===== src/rtl/forward_pipe_pkg.sv =====
`default_nettype none
// +---------------------------------------------------------------------------+
// | Package   : fwd_pkg                                                       |
// | Purpose   : Shared limits and helpers for the forward_pipe slice chain.   |
// | Contents  : FWD_MAX_STAGES, FWD_STALL_CNT_W, fwd_occ_width()              |
// | Revision  : 1.0 - initial release                                         |
// +---------------------------------------------------------------------------+
package fwd_pkg;

  localparam int FWD_MAX_STAGES  = 8;
  localparam int FWD_STALL_CNT_W = 16;

  // Width needed to count 0..stages valid slices.
  function automatic int fwd_occ_width(input int stages);
    if (stages < 1) return 1;
    return $clog2(stages + 1);
  endfunction

endpackage
`default_nettype wire


===== src/rtl/forward_pipe_if.sv =====
`default_nettype none
// +---------------------------------------------------------------------------+
// | Interface : forward_pipe_if                                               |
// | Purpose   : One valid/ready word stream.                                  |
// | Signals   : data  - word carried by the stream                            |
// |             valid - data is meaningful this cycle                         |
// |             ready - receiver accepts data this cycle                      |
// | Modports  : master drives data/valid, slave drives ready                  |
// | Revision  : 1.0 - initial release                                         |
// +---------------------------------------------------------------------------+
interface forward_pipe_if #(
  parameter int DATA_WIDTH = 8
) ();

  logic [DATA_WIDTH-1:0] data;
  logic                  valid;
  logic                  ready;

  modport master (output data, output valid, input ready);
  modport slave  (input data, input valid, output ready);

endinterface
`default_nettype wire


===== src/rtl/forward_pipe_stage.sv =====
`default_nettype none
// +---------------------------------------------------------------------------+
// | Module    : forward_stage                                                 |
// | Purpose   : One elastic {valid,data} register slice.                      |
// | Ports     : clk, rst_n (async, active-low)                                |
// |             flush               - drop the held word                      |
// |             up_valid/up_data    - word offered from upstream              |
// |             up_ready            - slice loads this cycle                  |
// |             dn_valid/dn_data    - held word                               |
// |             dn_ready            - downstream can take the held word       |
// | Revision  : 1.0 - initial release                                         |
// +---------------------------------------------------------------------------+
module forward_stage
  import fwd_pkg::*;
#(
  parameter int DATA_WIDTH = 8
) (
  input  logic                  clk,
  input  logic                  rst_n,
  input  logic                  flush,
  input  logic                  up_valid,
  input  logic [DATA_WIDTH-1:0] up_data,
  output logic                  up_ready,
  output logic                  dn_valid,
  output logic [DATA_WIDTH-1:0] dn_data,
  input  logic                  dn_ready
);

  logic                  valid_q;
  logic [DATA_WIDTH-1:0] data_q;

  // Empty slice, or a slice whose word moves on this cycle, can take a new one.
  assign up_ready = ~valid_q | dn_ready;
  assign dn_valid = valid_q;
  assign dn_data  = data_q;

  always_ff @(posedge clk or negedge rst_n) begin
    if (!rst_n) begin
      valid_q <= 1'b0;
      data_q  <= '0;
    end else begin
      if (flush) begin
        valid_q <= 1'b0;
      end else if (up_ready) begin
        valid_q <= up_valid;
      end
      // Data only moves with a real word; an empty slice keeps stale data.
      if (up_ready && up_valid && !flush) begin
        data_q <= up_data;
      end
    end
  end

endmodule
`default_nettype wire


===== src/rtl/forward_pipe.sv =====
`default_nettype none
// +---------------------------------------------------------------------------+
// | Module    : forward_pipe                                                  |
// | Purpose   : STAGES-deep elastic register pipe for ALU operands/results,   |
// |             bubble-collapsing, full throughput, with flush and occupancy. |
// | Ports     : clk, rst_n (async, active-low)                                |
// |             up        - producer stream (slave modport)                   |
// |             dn        - consumer stream (master modport)                  |
// |             flush     - synchronous discard of all in-flight words        |
// |             occupancy - number of valid slices                            |
// |             stall_cnt - cycles with dn.valid & !dn.ready, saturating      |
// |                         (only with FORWARD_PIPE_STALL_CNT_EN defined)     |
// | Config    : FORWARD_PIPE_STALL_CNT_EN enables the stall counter port.     |
// | Revision  : 1.0 - initial release                                         |
// +---------------------------------------------------------------------------+
module forward_pipe
  import fwd_pkg::*;
#(
  parameter int DATA_WIDTH = 8,
  parameter int STAGES     = 2
) (
  input  logic                                clk,
  input  logic                                rst_n,
  forward_pipe_if.slave                       up,
  forward_pipe_if.master                      dn,
  input  logic                                flush,
`ifdef FORWARD_PIPE_STALL_CNT_EN
  output logic [FWD_STALL_CNT_W-1:0]          stall_cnt,
`endif
  output logic [fwd_occ_width(STAGES)-1:0]    occupancy
);

  localparam int OCC_W = fwd_occ_width(STAGES);

  logic [STAGES-1:0]     stage_v;
  logic [STAGES-1:0]     stage_up_rdy;
  logic [STAGES-1:0]     stage_dn_rdy;
  logic [DATA_WIDTH-1:0] stage_d [STAGES];

  // Downstream ready of slice i is computed directly from the registered
  // valids: it is set when the consumer is ready or any later slice is
  // empty. This avoids a combinational chain through the slice instances.
  always_comb begin
    logic hole;
    hole         = 1'b0;
    stage_dn_rdy = '0;
    for (int i = STAGES - 1; i >= 0; i--) begin
      stage_dn_rdy[i] = dn.ready | hole;
      hole            = hole | ~stage_v[i];
    end
  end

  for (genvar i = 0; i < STAGES; i++) begin : g_stage
    logic                  src_v;
    logic [DATA_WIDTH-1:0] src_d;

    if (i == 0) begin : g_head
      assign src_v = up.valid;
      assign src_d = up.data;
    end else begin : g_body
      assign src_v = stage_v[i-1];
      assign src_d = stage_d[i-1];
    end

    forward_stage #(
      .DATA_WIDTH (DATA_WIDTH)
    ) u_stage (
      .clk      (clk),
      .rst_n    (rst_n),
      .flush    (flush),
      .up_valid (src_v),
      .up_data  (src_d),
      .up_ready (stage_up_rdy[i]),
      .dn_valid (stage_v[i]),
      .dn_data  (stage_d[i]),
      .dn_ready (stage_dn_rdy[i])
    );
  end

  // Every slice's ready means "this slice or something after it can move",
  // so the OR over all slices equals the input slice's ready.
  assign up.ready = |stage_up_rdy;
  assign dn.valid = stage_v[STAGES-1];
  assign dn.data  = stage_d[STAGES-1];

  always_comb begin
    occupancy = '0;
    for (int i = 0; i < STAGES; i++) begin
      occupancy = occupancy + OCC_W'(stage_v[i]);
    end
  end

`ifdef FORWARD_PIPE_STALL_CNT_EN
  always_ff @(posedge clk or negedge rst_n) begin
    if (!rst_n) begin
      stall_cnt <= '0;
    end else if (flush) begin
      stall_cnt <= '0;
    end else if (dn.valid && !dn.ready && (stall_cnt != '1)) begin
      stall_cnt <= stall_cnt + FWD_STALL_CNT_W'(1);
    end
  end
`endif

endmodule
`default_nettype wire


===== src/flat_wrapper.sv =====
// flat-port wrapper written by rule: the top's interface ports become plain ports
module forward_pipe_flat import fwd_pkg::*;
#(
  parameter int DATA_WIDTH = 8,
  parameter int STAGES     = 2
)
  (clk, rst_n, flush, occupancy, up_data, up_valid, up_ready, dn_data, dn_valid, dn_ready);
  forward_pipe_if #(.DATA_WIDTH(DATA_WIDTH)) up_i ();
  forward_pipe_if #(.DATA_WIDTH(DATA_WIDTH)) dn_i ();
  input  logic clk;
  input  logic rst_n;
  input  logic flush;
  output logic [fwd_occ_width(STAGES)-1:0] occupancy;
  input wire logic [$bits(up_i.data)-1:0] up_data;
  input wire logic [$bits(up_i.valid)-1:0] up_valid;
  output wire logic [$bits(up_i.ready)-1:0] up_ready;
  output wire logic [$bits(dn_i.data)-1:0] dn_data;
  output wire logic [$bits(dn_i.valid)-1:0] dn_valid;
  input wire logic [$bits(dn_i.ready)-1:0] dn_ready;
  assign up_i.data = up_data;
  assign up_i.valid = up_valid;
  assign up_ready = up_i.ready;
  assign dn_data = dn_i.data;
  assign dn_valid = dn_i.valid;
  assign dn_i.ready = dn_ready;
  forward_pipe #(.DATA_WIDTH(DATA_WIDTH), .STAGES(STAGES)) u_core (.clk(clk), .rst_n(rst_n), .up(up_i), .dn(dn_i), .flush(flush), .occupancy(occupancy));
endmodule

===== config.mk =====
export PLATFORM = ihp-sg13g2
export DESIGN_NAME = forward_pipe_flat
export DESIGN_NICKNAME = d
export VERILOG_FILES = /design/src/rtl/forward_pipe_pkg.sv /design/src/rtl/forward_pipe_if.sv /design/src/rtl/forward_pipe_stage.sv /design/src/rtl/forward_pipe.sv /design/src/flat_wrapper.sv
export SDC_FILE = /design/constraint.sdc
export NUM_CORES = 1
export LEC_CHECK = 0
export ABC_CLOCK_PERIOD_IN_PS = 1300
export BUFFER_PORTS_ARGS = -buffer_cell sg13g2_buf_2
export CAP_MARGIN = 15
export CORE_AREA = 20 20 83 86
export DETAILED_ROUTE_END_ITERATION = 6
export DIE_AREA = 0 0 103 106
export PLACE_DENSITY = 0.65
export RECOVER_POWER = 50
export SLEW_MARGIN = 0
export SYNTH_ARGS = -nofsm -noshare
export SYNTH_HDL_FRONTEND = slang
export SYNTH_SLANG_ARGS = --single-unit

===== constraint.sdc =====
create_clock -name clk -period 1.3 [get_ports clk]
set_input_delay 0.195 -clock clk [delete_from_list [all_inputs] [get_ports clk]]
set_output_delay 0.195 -clock clk [all_outputs]
set_load 0.01 [all_outputs]

==> results of run 1 <==
-- cell usage in the layout (no fill, tap or decap) --
master,instances
a21oi_1,2
and2_1,1
buf_1,7
buf_2,24
dfrbpq_1,18
inv_1,4
mux2_1,16
nand2b_1,1
nand3b_1,3
xor2_1,1
-- kinds of logic after synthesis --
kind of cell / synth area share, %
AO/OA/AOI/OAI: 1.39
XOR/XNOR: 1.11
buffers and inverters: 3.34
flip-flops: 67.6
multiplexers: 22.3
AND/OR/NAND/NOR: 4.31
-- stage by stage --
| step | area [um2] | instances | hold slack [ps] | total power, mW |
|---|---|---|---|---|
| 6_report | 1550 | 77 | 141 | 1.29 |
| 5_1_grt | 1550 | 77 | 120 | 1.34 |
| 4_1_cts | 1560 | 77 | 132 | 1.31 |
| 3_5_place_dp | 1500 | 70 | 303 | 1.12 |
| 3_3_place_gp | 1500 | 70 | 306 | 1.12 |
| 2_1_floorplan | 1300 | 46 | 248 | 1.02 |
-- critical path, cell delays in order, from the launching register on --
cell and delay [ps]:
dfrbpq_1 230, nand3b_1 90, nand3b_1 420, mux2_1 230
-- worst max-delay path by stage --
stage                                       startpoint                              endpoint  slack, ps
global placement                              dn_ready  u_core.g_stage[0].u_stage.dn_data[1]        160
detailed placement                            dn_ready  u_core.g_stage[0].u_stage.dn_data[1]        140
CTS                 u_core.g_stage[0].u_stage.dn_valid  u_core.g_stage[0].u_stage.dn_data[1]        180
global route        u_core.g_stage[0].u_stage.dn_valid  u_core.g_stage[0].u_stage.dn_data[1]        100
finish              u_core.g_stage[1].u_stage.dn_valid  u_core.g_stage[0].u_stage.dn_data[1]        220
floorplan           u_core.g_stage[1].u_stage.dn_valid  u_core.g_stage[0].u_stage.dn_data[0]        430
-- power groups by stage --
stage	Clock [mW]	Sequential (mW)	Combinational (mW)
floorplan	0	0.943	0.0775
detailed placement	0	0.938	0.181
global placement	0	0.936	0.180
finish	0.199	0.923	0.168
CTS	0.205	0.927	0.182
global route	0.225	0.932	0.184
-- sequential cells by signal, summed over array words and instances, names as in the netlist --
register	flops
u_core.g_stage.u_stage.dn_data	16
u_core.g_stage.u_stage.dn_valid	2
-- cell type report --
cell class | instances | area [um2] | share of cell area, %
flip-flops and latches | 18 | 882 | 56.8
multi-input cells | 24 | 379 | 24.4
repair buffers | 26 | 223 | 14.4
clock buffers | 5 | 45.4 | 2.92
clock inverters | 2 | 10.9 | 0.702
inverters | 2 | 10.9 | 0.702
-- routing by layer --
layer	wire length, um	global-route usage (%)	part of all wire [%]
Metal5	0	0	0
Metal4	0	0	0
Metal3	1060	5.10	49
Metal2	1100	7.08	51
==> reports/metrics.yaml, run 1 <==
status: "completed"
synth_top_area_cell: "dfrbpq_1"
antennaDiodeCount: 0
yosys_register_bits: 18
first_pass_iters: 2
antenna_left: 0
worstHoldEndpoint: "u_core.g_stage[1].u_stage.dn_valid"
syn_nets: 59
drive_gt1_share_pct: 31.2
net-switching-power_uw: 220
p_leak_nw: 145
h-tree-depth: 2
hold_start: "flush"
io_buffers: 24
cp.arrival_ps: 1150
overflow: 0
cts_tree: "done"
via_count: 427
cts-resized-gates: 0
clock_power_share_pct: 15.4
start_util_pct: 34.6
fin_tns_setup_ps: 0
core_area_um2: 3770
grt_pass1_wl_um: 3300
clk_latency_ps: 180
rows: 16
synth.top_cell.area_share_pct: 67.6
ir_drop_v: 0.00338
drt_wl_total_um: 2170
p_int_mw: 1.07
pre_cts_slack_ps: 145
worst_pin_slew_ps: 486
clock-sinks: 18
critPathRequiredTime_ps: 1370
viasPerCell: 5.55
final_util_pct: 41.1
path_clk_slew_ps: 50
die_area_um2: 10900
setup_violations: 0
drc: 0
period_needed_ps: 1080
finalCritPeriodShare_pct: 83.4
clock_skew_ps: 5.93
rsz0062_at_grt: "false"
grt_usage_pct: 2.98
io_pins: 25
swShare_pct: 17.0
syn_avg_cell_area_um2: 28.4
yosysUniqueCellTypes: 10
nets: 90
fin_ws_ps: 216
drv_fanout: 0
antenna_found_initial: 0
cts_buffers: 5
cts_root_buf: "buf_2"
die_h_um: 106
holdBufCountCts: 0
critical_path_peak_fanout: 8
r2r_start: "u_core.g_stage[1].u_stage.dn_valid"
cts_buffer_depth: 2
yosysWarnings: 1
synth.top_cells.by_count: "18 x dfrbpq_1, 16 x mux2_1, 3 x nand3b_1"
hold_path_class: "input pin to flip-flop"
dpl.hpwl_um: 1730
cts_setup_buffers: 0
drt-initial-drc-count: 22
seqPwrFrac_pct: 71.6
cp-start-kind: "flip-flop"
rrSetupSlack_ps: 220
die_x_um: 103
worstSetupPathType: "flip-flop to flip-flop"
syn-cell-area_um2: 1300
p_comb_share_pct: 13.0
max_freq_mhz: 923
area_growth_syn_to_layout_pct: 18.9
synth_cells: 46
avgRoutedWirePerCell_um: 28.1
hold_viol: 0
synth_area_leaders: "dfrbpq_1 68%, mux2_1 22%, nand3b_1 2.9%"
grt_start_max_net_pins: 9
place_congestion: 0.507
synth_most_common_cell: "dfrbpq_1"
p_per_area_nw_per_um2: 831
maxCapViolations: 0
rr_worst_depth: 3
drv_slew: 0
first_global_vias: 496
holdPathStages: 2
synthFlopType: "dfrbpq_1"
r2r_end: "u_core.g_stage[0].u_stage.dn_data[1]"
num-fill-cells: 239
ys_seq_area_share_pct: 67.6
max-slew-margin-rel_pct: 80.6
tap_cells: 0
cp-end-kind: "flip-flop"
Power figures use the tool's default switching activity.
==> run 2, diff against run 1 <==
--- a/config.mk
+++ b/config.mk
@@ -5,7 +5,7 @@
 export SDC_FILE = /design/constraint.sdc
 export NUM_CORES = 1
 export LEC_CHECK = 0
-export ABC_CLOCK_PERIOD_IN_PS = 1300
+export ABC_CLOCK_PERIOD_IN_PS = 1020
 export BUFFER_PORTS_ARGS = -buffer_cell sg13g2_buf_2
 export CAP_MARGIN = 15
 export CORE_AREA = 20 20 83 86
==> constraint.sdc (replaced) <==
create_clock -name clk -period 1.02 [get_ports clk]
set_input_delay 0.153 -clock clk [delete_from_list [all_inputs] [get_ports clk]]
set_output_delay 0.153 -clock clk [all_outputs]
set_load 0.01 [all_outputs]
==> run 2 against run 1 <==
Against the previous run: global-route usage is essentially flat; final area grew 1.9%; largest cell class unchanged; power grew 28%.
==> reports/metrics.yaml, run 2 (synthesized netlist as in run 1, its figures left out) <==
path_clk_slew_ps: 50
status: "completed"
hold_path_class: "input pin to flip-flop"
io_pins: 25
die_x_um: 103
first_pass_iters: 2
antennaDiodeCount: 0
critPathRequiredTime_ps: 1090
nets: 92
finalCritPeriodShare_pct: 88.2
max_freq_mhz: 1110
crit_path_frequent_cell: "nand3b_1"
path_cells: "nand3b_1 -> nand3b_1 -> buf_4 -> mux2_1"
period_needed_ps: 899
setup_violations: 0
worst_pin_slew_ps: 227
final_common_cell: "buf_2"
tap_cells: 0
clk_latency_ps: 180
cp.arrival_ps: 970
start_util_pct: 34.6
area_growth_syn_to_layout_pct: 21.1
cts_buffers: 5
drt_wl_total_um: 2210
rsz0062_at_grt: "false"
holdBufCountCts: 0
die_h_um: 106
io_buffers: 24
via_count: 453
drt-initial-drc-count: 16
clock_skew_ps: 5.03
rows: 16
max-slew-margin-rel_pct: 91.0
first_global_vias: 529
place_congestion: 0.507
cts_tree: "done"
drv_fanout: 0
largest_reg_flops: 16
worstSetupPathType: "flip-flop to flip-flop"
antenna_found_initial: 0
top_layer_used: "Metal3"
design_area_um2: 1580
slowest_stage: "dfrbpq_1"
cts_root_buf: "buf_2"
p_per_area_nw_per_um2: 1040
maxCapViolations: 0
overflow: 0
avgRoutedWirePerCell_um: 27.9
h-tree-depth: 2
cpPeakStageDelay_ps: 240
hold_viol: 0
final_cell_mix: "24 x buf_2, 18 x dfrbpq_1, 16 x mux2_1"
drc: 0
grt_start_max_net_pins: 9
grt_pass1_wl_um: 3380
wl_metal4_um: 0
num-fill-cells: 237
core_area_um2: 3770
path_delay_family: "flip-flops"
wl_metal2_um: 1130
placed_area_um2: 1500
clock-sinks: 18
critical_path_peak_fanout: 8
grt_usage_pct: 3.02
drv_slew: 0
dpl.hpwl_um: 1720
viasPerCell: 5.73
antenna_left: 0
p_leak_nw: 144
cts_buffer_depth: 2
cp-end-kind: "flip-flop"
ir_drop_v: 0.00250
metal3_length_um: 1080
cp-start-kind: "flip-flop"
die_area_um2: 10900
drive_gt1_share_pct: 32.9
final_util_pct: 41.9
critPathBufInv: 1
[run 2: cell types whose count changed in the layout (fill, tap and decap cells not counted), sizes merged]
| cell | delta |
|---|---|
| buf | +2 |
[run 2: per-stage QoR]
stage               setup TNS [ps]  power [mW]  hold slack, ps  cells  worst slack [ps]
floorplan                        0        1.30             206     46               146
global route                     0        1.71            79.2     79              71.9
detailed placement           -1100        1.43             290     70             -97.3
CTS                              0        1.68            93.2     79               127
global placement              -618        1.42             283     70             -76.1
finish                           0        1.65             101     79               121
[run 2: area by class of cell]
type | instances | area [um2] | area share [%]
clock buffers | 5 | 45.4 | 2.87
clock inverters | 2 | 10.9 | 0.689
inverters | 2 | 10.9 | 0.689
multi-input cells | 24 | 379 | 24.0
flip-flops and latches | 18 | 882 | 55.8
repair buffers | 28 | 252 | 16.0
[run 2: worst paths after layout]
path	from	to	slack, ps	cells past startpoint
worst max register to register	u_core.g_stage[0].u_stage.dn_valid	u_core.g_stage[0].u_stage.dn_data[6]	120	4
worst min-delay path	flush	u_core.g_stage[1].u_stage.dn_valid	100	2
max in group asynchronous	rst_n	u_core.g_stage[0].u_stage.dn_valid	530	2
worst max-delay path	u_core.g_stage[0].u_stage.dn_valid	u_core.g_stage[0].u_stage.dn_data[6]	120	4
worst min register to register	u_core.g_stage[0].u_stage.dn_data[2]	u_core.g_stage[1].u_stage.dn_data[2]	320	1
min in group asynchronous	rst_n	u_core.g_stage[1].u_stage.dn_data[1]	180	1
[run 2: what timing repair did]
item,CTS,global route
setup endpoints to repair,16,0
setup buffers,2,0
hold endpoints to repair,0,0
resized for setup,0,0
[run 2: report_power, final]
group / switching, mW / internal, mW
Sequential: 0.0463 / 1.13
Combinational: 0.0874 / 0.134
Clock: 0.151 / 0.103
Total: 0.285 / 1.37
[run 2: per-layer routing]
layer,global-route usage (%),vias to the layer above
Metal5,0,-
Metal4,0,0
Metal3,5.13,0
Metal2,7.26,216
Metal1,-,237
[run 2: worst register-to-register path, stage delays in order, from the launching register on]
cell      delay [ps]
dfrbpq_1         240
nand3b_1         160
nand3b_1          80
buf_4            140
mux2_1           170
==> run 3, diff against run 2 <==
--- a/config.mk
+++ b/config.mk
@@ -13,6 +13,7 @@
 export DIE_AREA = 0 0 103 106
 export PLACE_DENSITY = 0.65
 export RECOVER_POWER = 50
+export REMOVE_ABC_BUFFERS = 1
 export SLEW_MARGIN = 0
 export SYNTH_ARGS = -nofsm -noshare
 export SYNTH_HDL_FRONTEND = slang
==> run 3 against run 2 <==
Against the previous run: wire length decreased by 0.27%; clock power about the same; clock skew increased by 1.2 ps; fmax decreased by 0.22%; critical path type unchanged; critical endpoint is now u_core.g_stage[0].u_stage.dn_data[1].
==> reports/metrics.yaml, run 3 (synthesized netlist as in run 1, its figures left out) <==
cp-start-kind: "flip-flop"
final_common_cell: "buf_2"
critPathRequiredTime_ps: 1080
viasPerCell: 5.54
drt-initial-drc-count: 19
finalCritPeriodShare_pct: 88.4
final_util_pct: 42.1
design_area_um2: 1590
die_h_um: 106
rrSetupSlack_ps: 120
largest_reg_flops: 16
dpl.cell_count: 70
drt_wl_total_um: 2200
antennaDiodeCount: 0
r2r_start: "u_core.g_stage[0].u_stage.dn_valid"
clk_latency_ps: 180
area_growth_syn_to_layout_pct: 21.7
holdPathStages: 2
drv_slew: 0
p_per_area_nw_per_um2: 1030
path_cells: "nand3b_1 -> nand3b_1 -> buf_4 -> mux2_1"
place_congestion: 0.529
rows: 16
hold_start: "flush"
period_needed_ps: 901
core_area_um2: 3770
final_cell_mix: "24 x buf_2, 18 x dfrbpq_1, 16 x mux2_1"
hold_viol: 0
drc: 0
hold_path_class: "input pin to flip-flop"
worstHoldEndpoint: "u_core.g_stage[0].u_stage.dn_valid"
via_count: 443
crit_path_frequent_cell: "nand3b_1"
worst_pin_slew_ps: 228
drv_fanout: 0
placed_area_um2: 1500
die_area_um2: 10900
clock-sinks: 18
h-tree-depth: 2
status: "completed"
max_freq_mhz: 1110
num-fill-cells: 229
slowest_stage: "dfrbpq_1"
avgRoutedWirePerCell_um: 27.5
cts-resized-gates: 0
io_pins: 25
r2r_end: "u_core.g_stage[0].u_stage.dn_data[1]"
cp-end-kind: "flip-flop"
first_pass_iters: 2
antenna_left: 0
pre_cts_slack_ps: -109
fin_hold_ws_ps: 101
path_delay_family: "simple AND/OR/NAND/NOR gates"
cp.arrival_ps: 960
total_power_mw: 1.64
rr_worst_depth: 4
io_buffers: 24
critical_path_peak_fanout: 5
setup_violations: 0
cpPeakStageDelay_ps: 240
ir_drop_v: 0.00408
die_x_um: 103
rsz0062_at_grt: "false"
overflow: 0
grt_pass1_wl_um: 3410
nets: 93
drive_gt1_share_pct: 32.5
clock_skew_ps: 6.22
first_global_vias: 509
fin_ws_ps: 119
critPathBufInv: 1
antenna_found_initial: 0
path_clk_slew_ps: 50
worstSetupPathType: "flip-flop to flip-flop"
fin_tns_setup_ps: 0
cts_tree: "done"
maxCapViolations: 0
cts_buffers: 5
cts_buffer_depth: 2
grt_usage_pct: 3.02
dpl.hpwl_um: 1680
start_util_pct: 34.6
tap_cells: 0
p_leak_nw: 145
stdcell_count: 80
max-slew-margin-rel_pct: 90.9
cts_root_buf: "buf_2"
grt_start_max_net_pins: 9
## run 3: worst max-delay path by stage
stage | slack (ps) | startpoint | cells past startpoint | to
global route | 70 | u_core.g_stage[1].u_stage.dn_valid | 4 | u_core.g_stage[0].u_stage.dn_data[1]
finish | 120 | u_core.g_stage[0].u_stage.dn_valid | 4 | u_core.g_stage[0].u_stage.dn_data[1]
global placement | -90 | dn_ready | 4 | u_core.g_stage[0].u_stage.dn_data[1]
floorplan | 70 | u_core.g_stage[1].u_stage.dn_valid | 3 | u_core.g_stage[0].u_stage.dn_data[0]
CTS | 130 | u_core.g_stage[0].u_stage.dn_valid | 4 | u_core.g_stage[0].u_stage.dn_data[1]
detailed placement | -110 | dn_ready | 4 | u_core.g_stage[0].u_stage.dn_data[1]
## run 3: area by class of cell
class / instances / area [um2] / share of cell area (%)
multi-input combinational: 24 / 379 / 23.9
clock buffer: 5 / 45.4 / 2.86
inverter: 2 / 10.9 / 0.686
sequential: 18 / 882 / 55.5
clock inverter: 2 / 10.9 / 0.686
timing repair buffer: 29 / 259 / 16.3
## run 3: power breakdown
part / total (mW) / switching, mW / internal [mW]
sequential: 1.18 / 0.0464 / 1.13
clock: 0.251 / 0.148 / 0.103
combinational: 0.216 / 0.0833 / 0.133
## run 3: per-layer routing
layer   track usage [%]  wire length, um  vias to the layer above
Metal1                -                -                      242
Metal2             6.67             1020                      199
Metal3             5.53             1170                        2
Metal4                0                5                        0
Metal5                0                0                        -
## run 3: what timing repair did
action,4_1_cts,5_1_grt
setup buffers,3,0
setup endpoints to repair,16,0
hold buffers,0,0
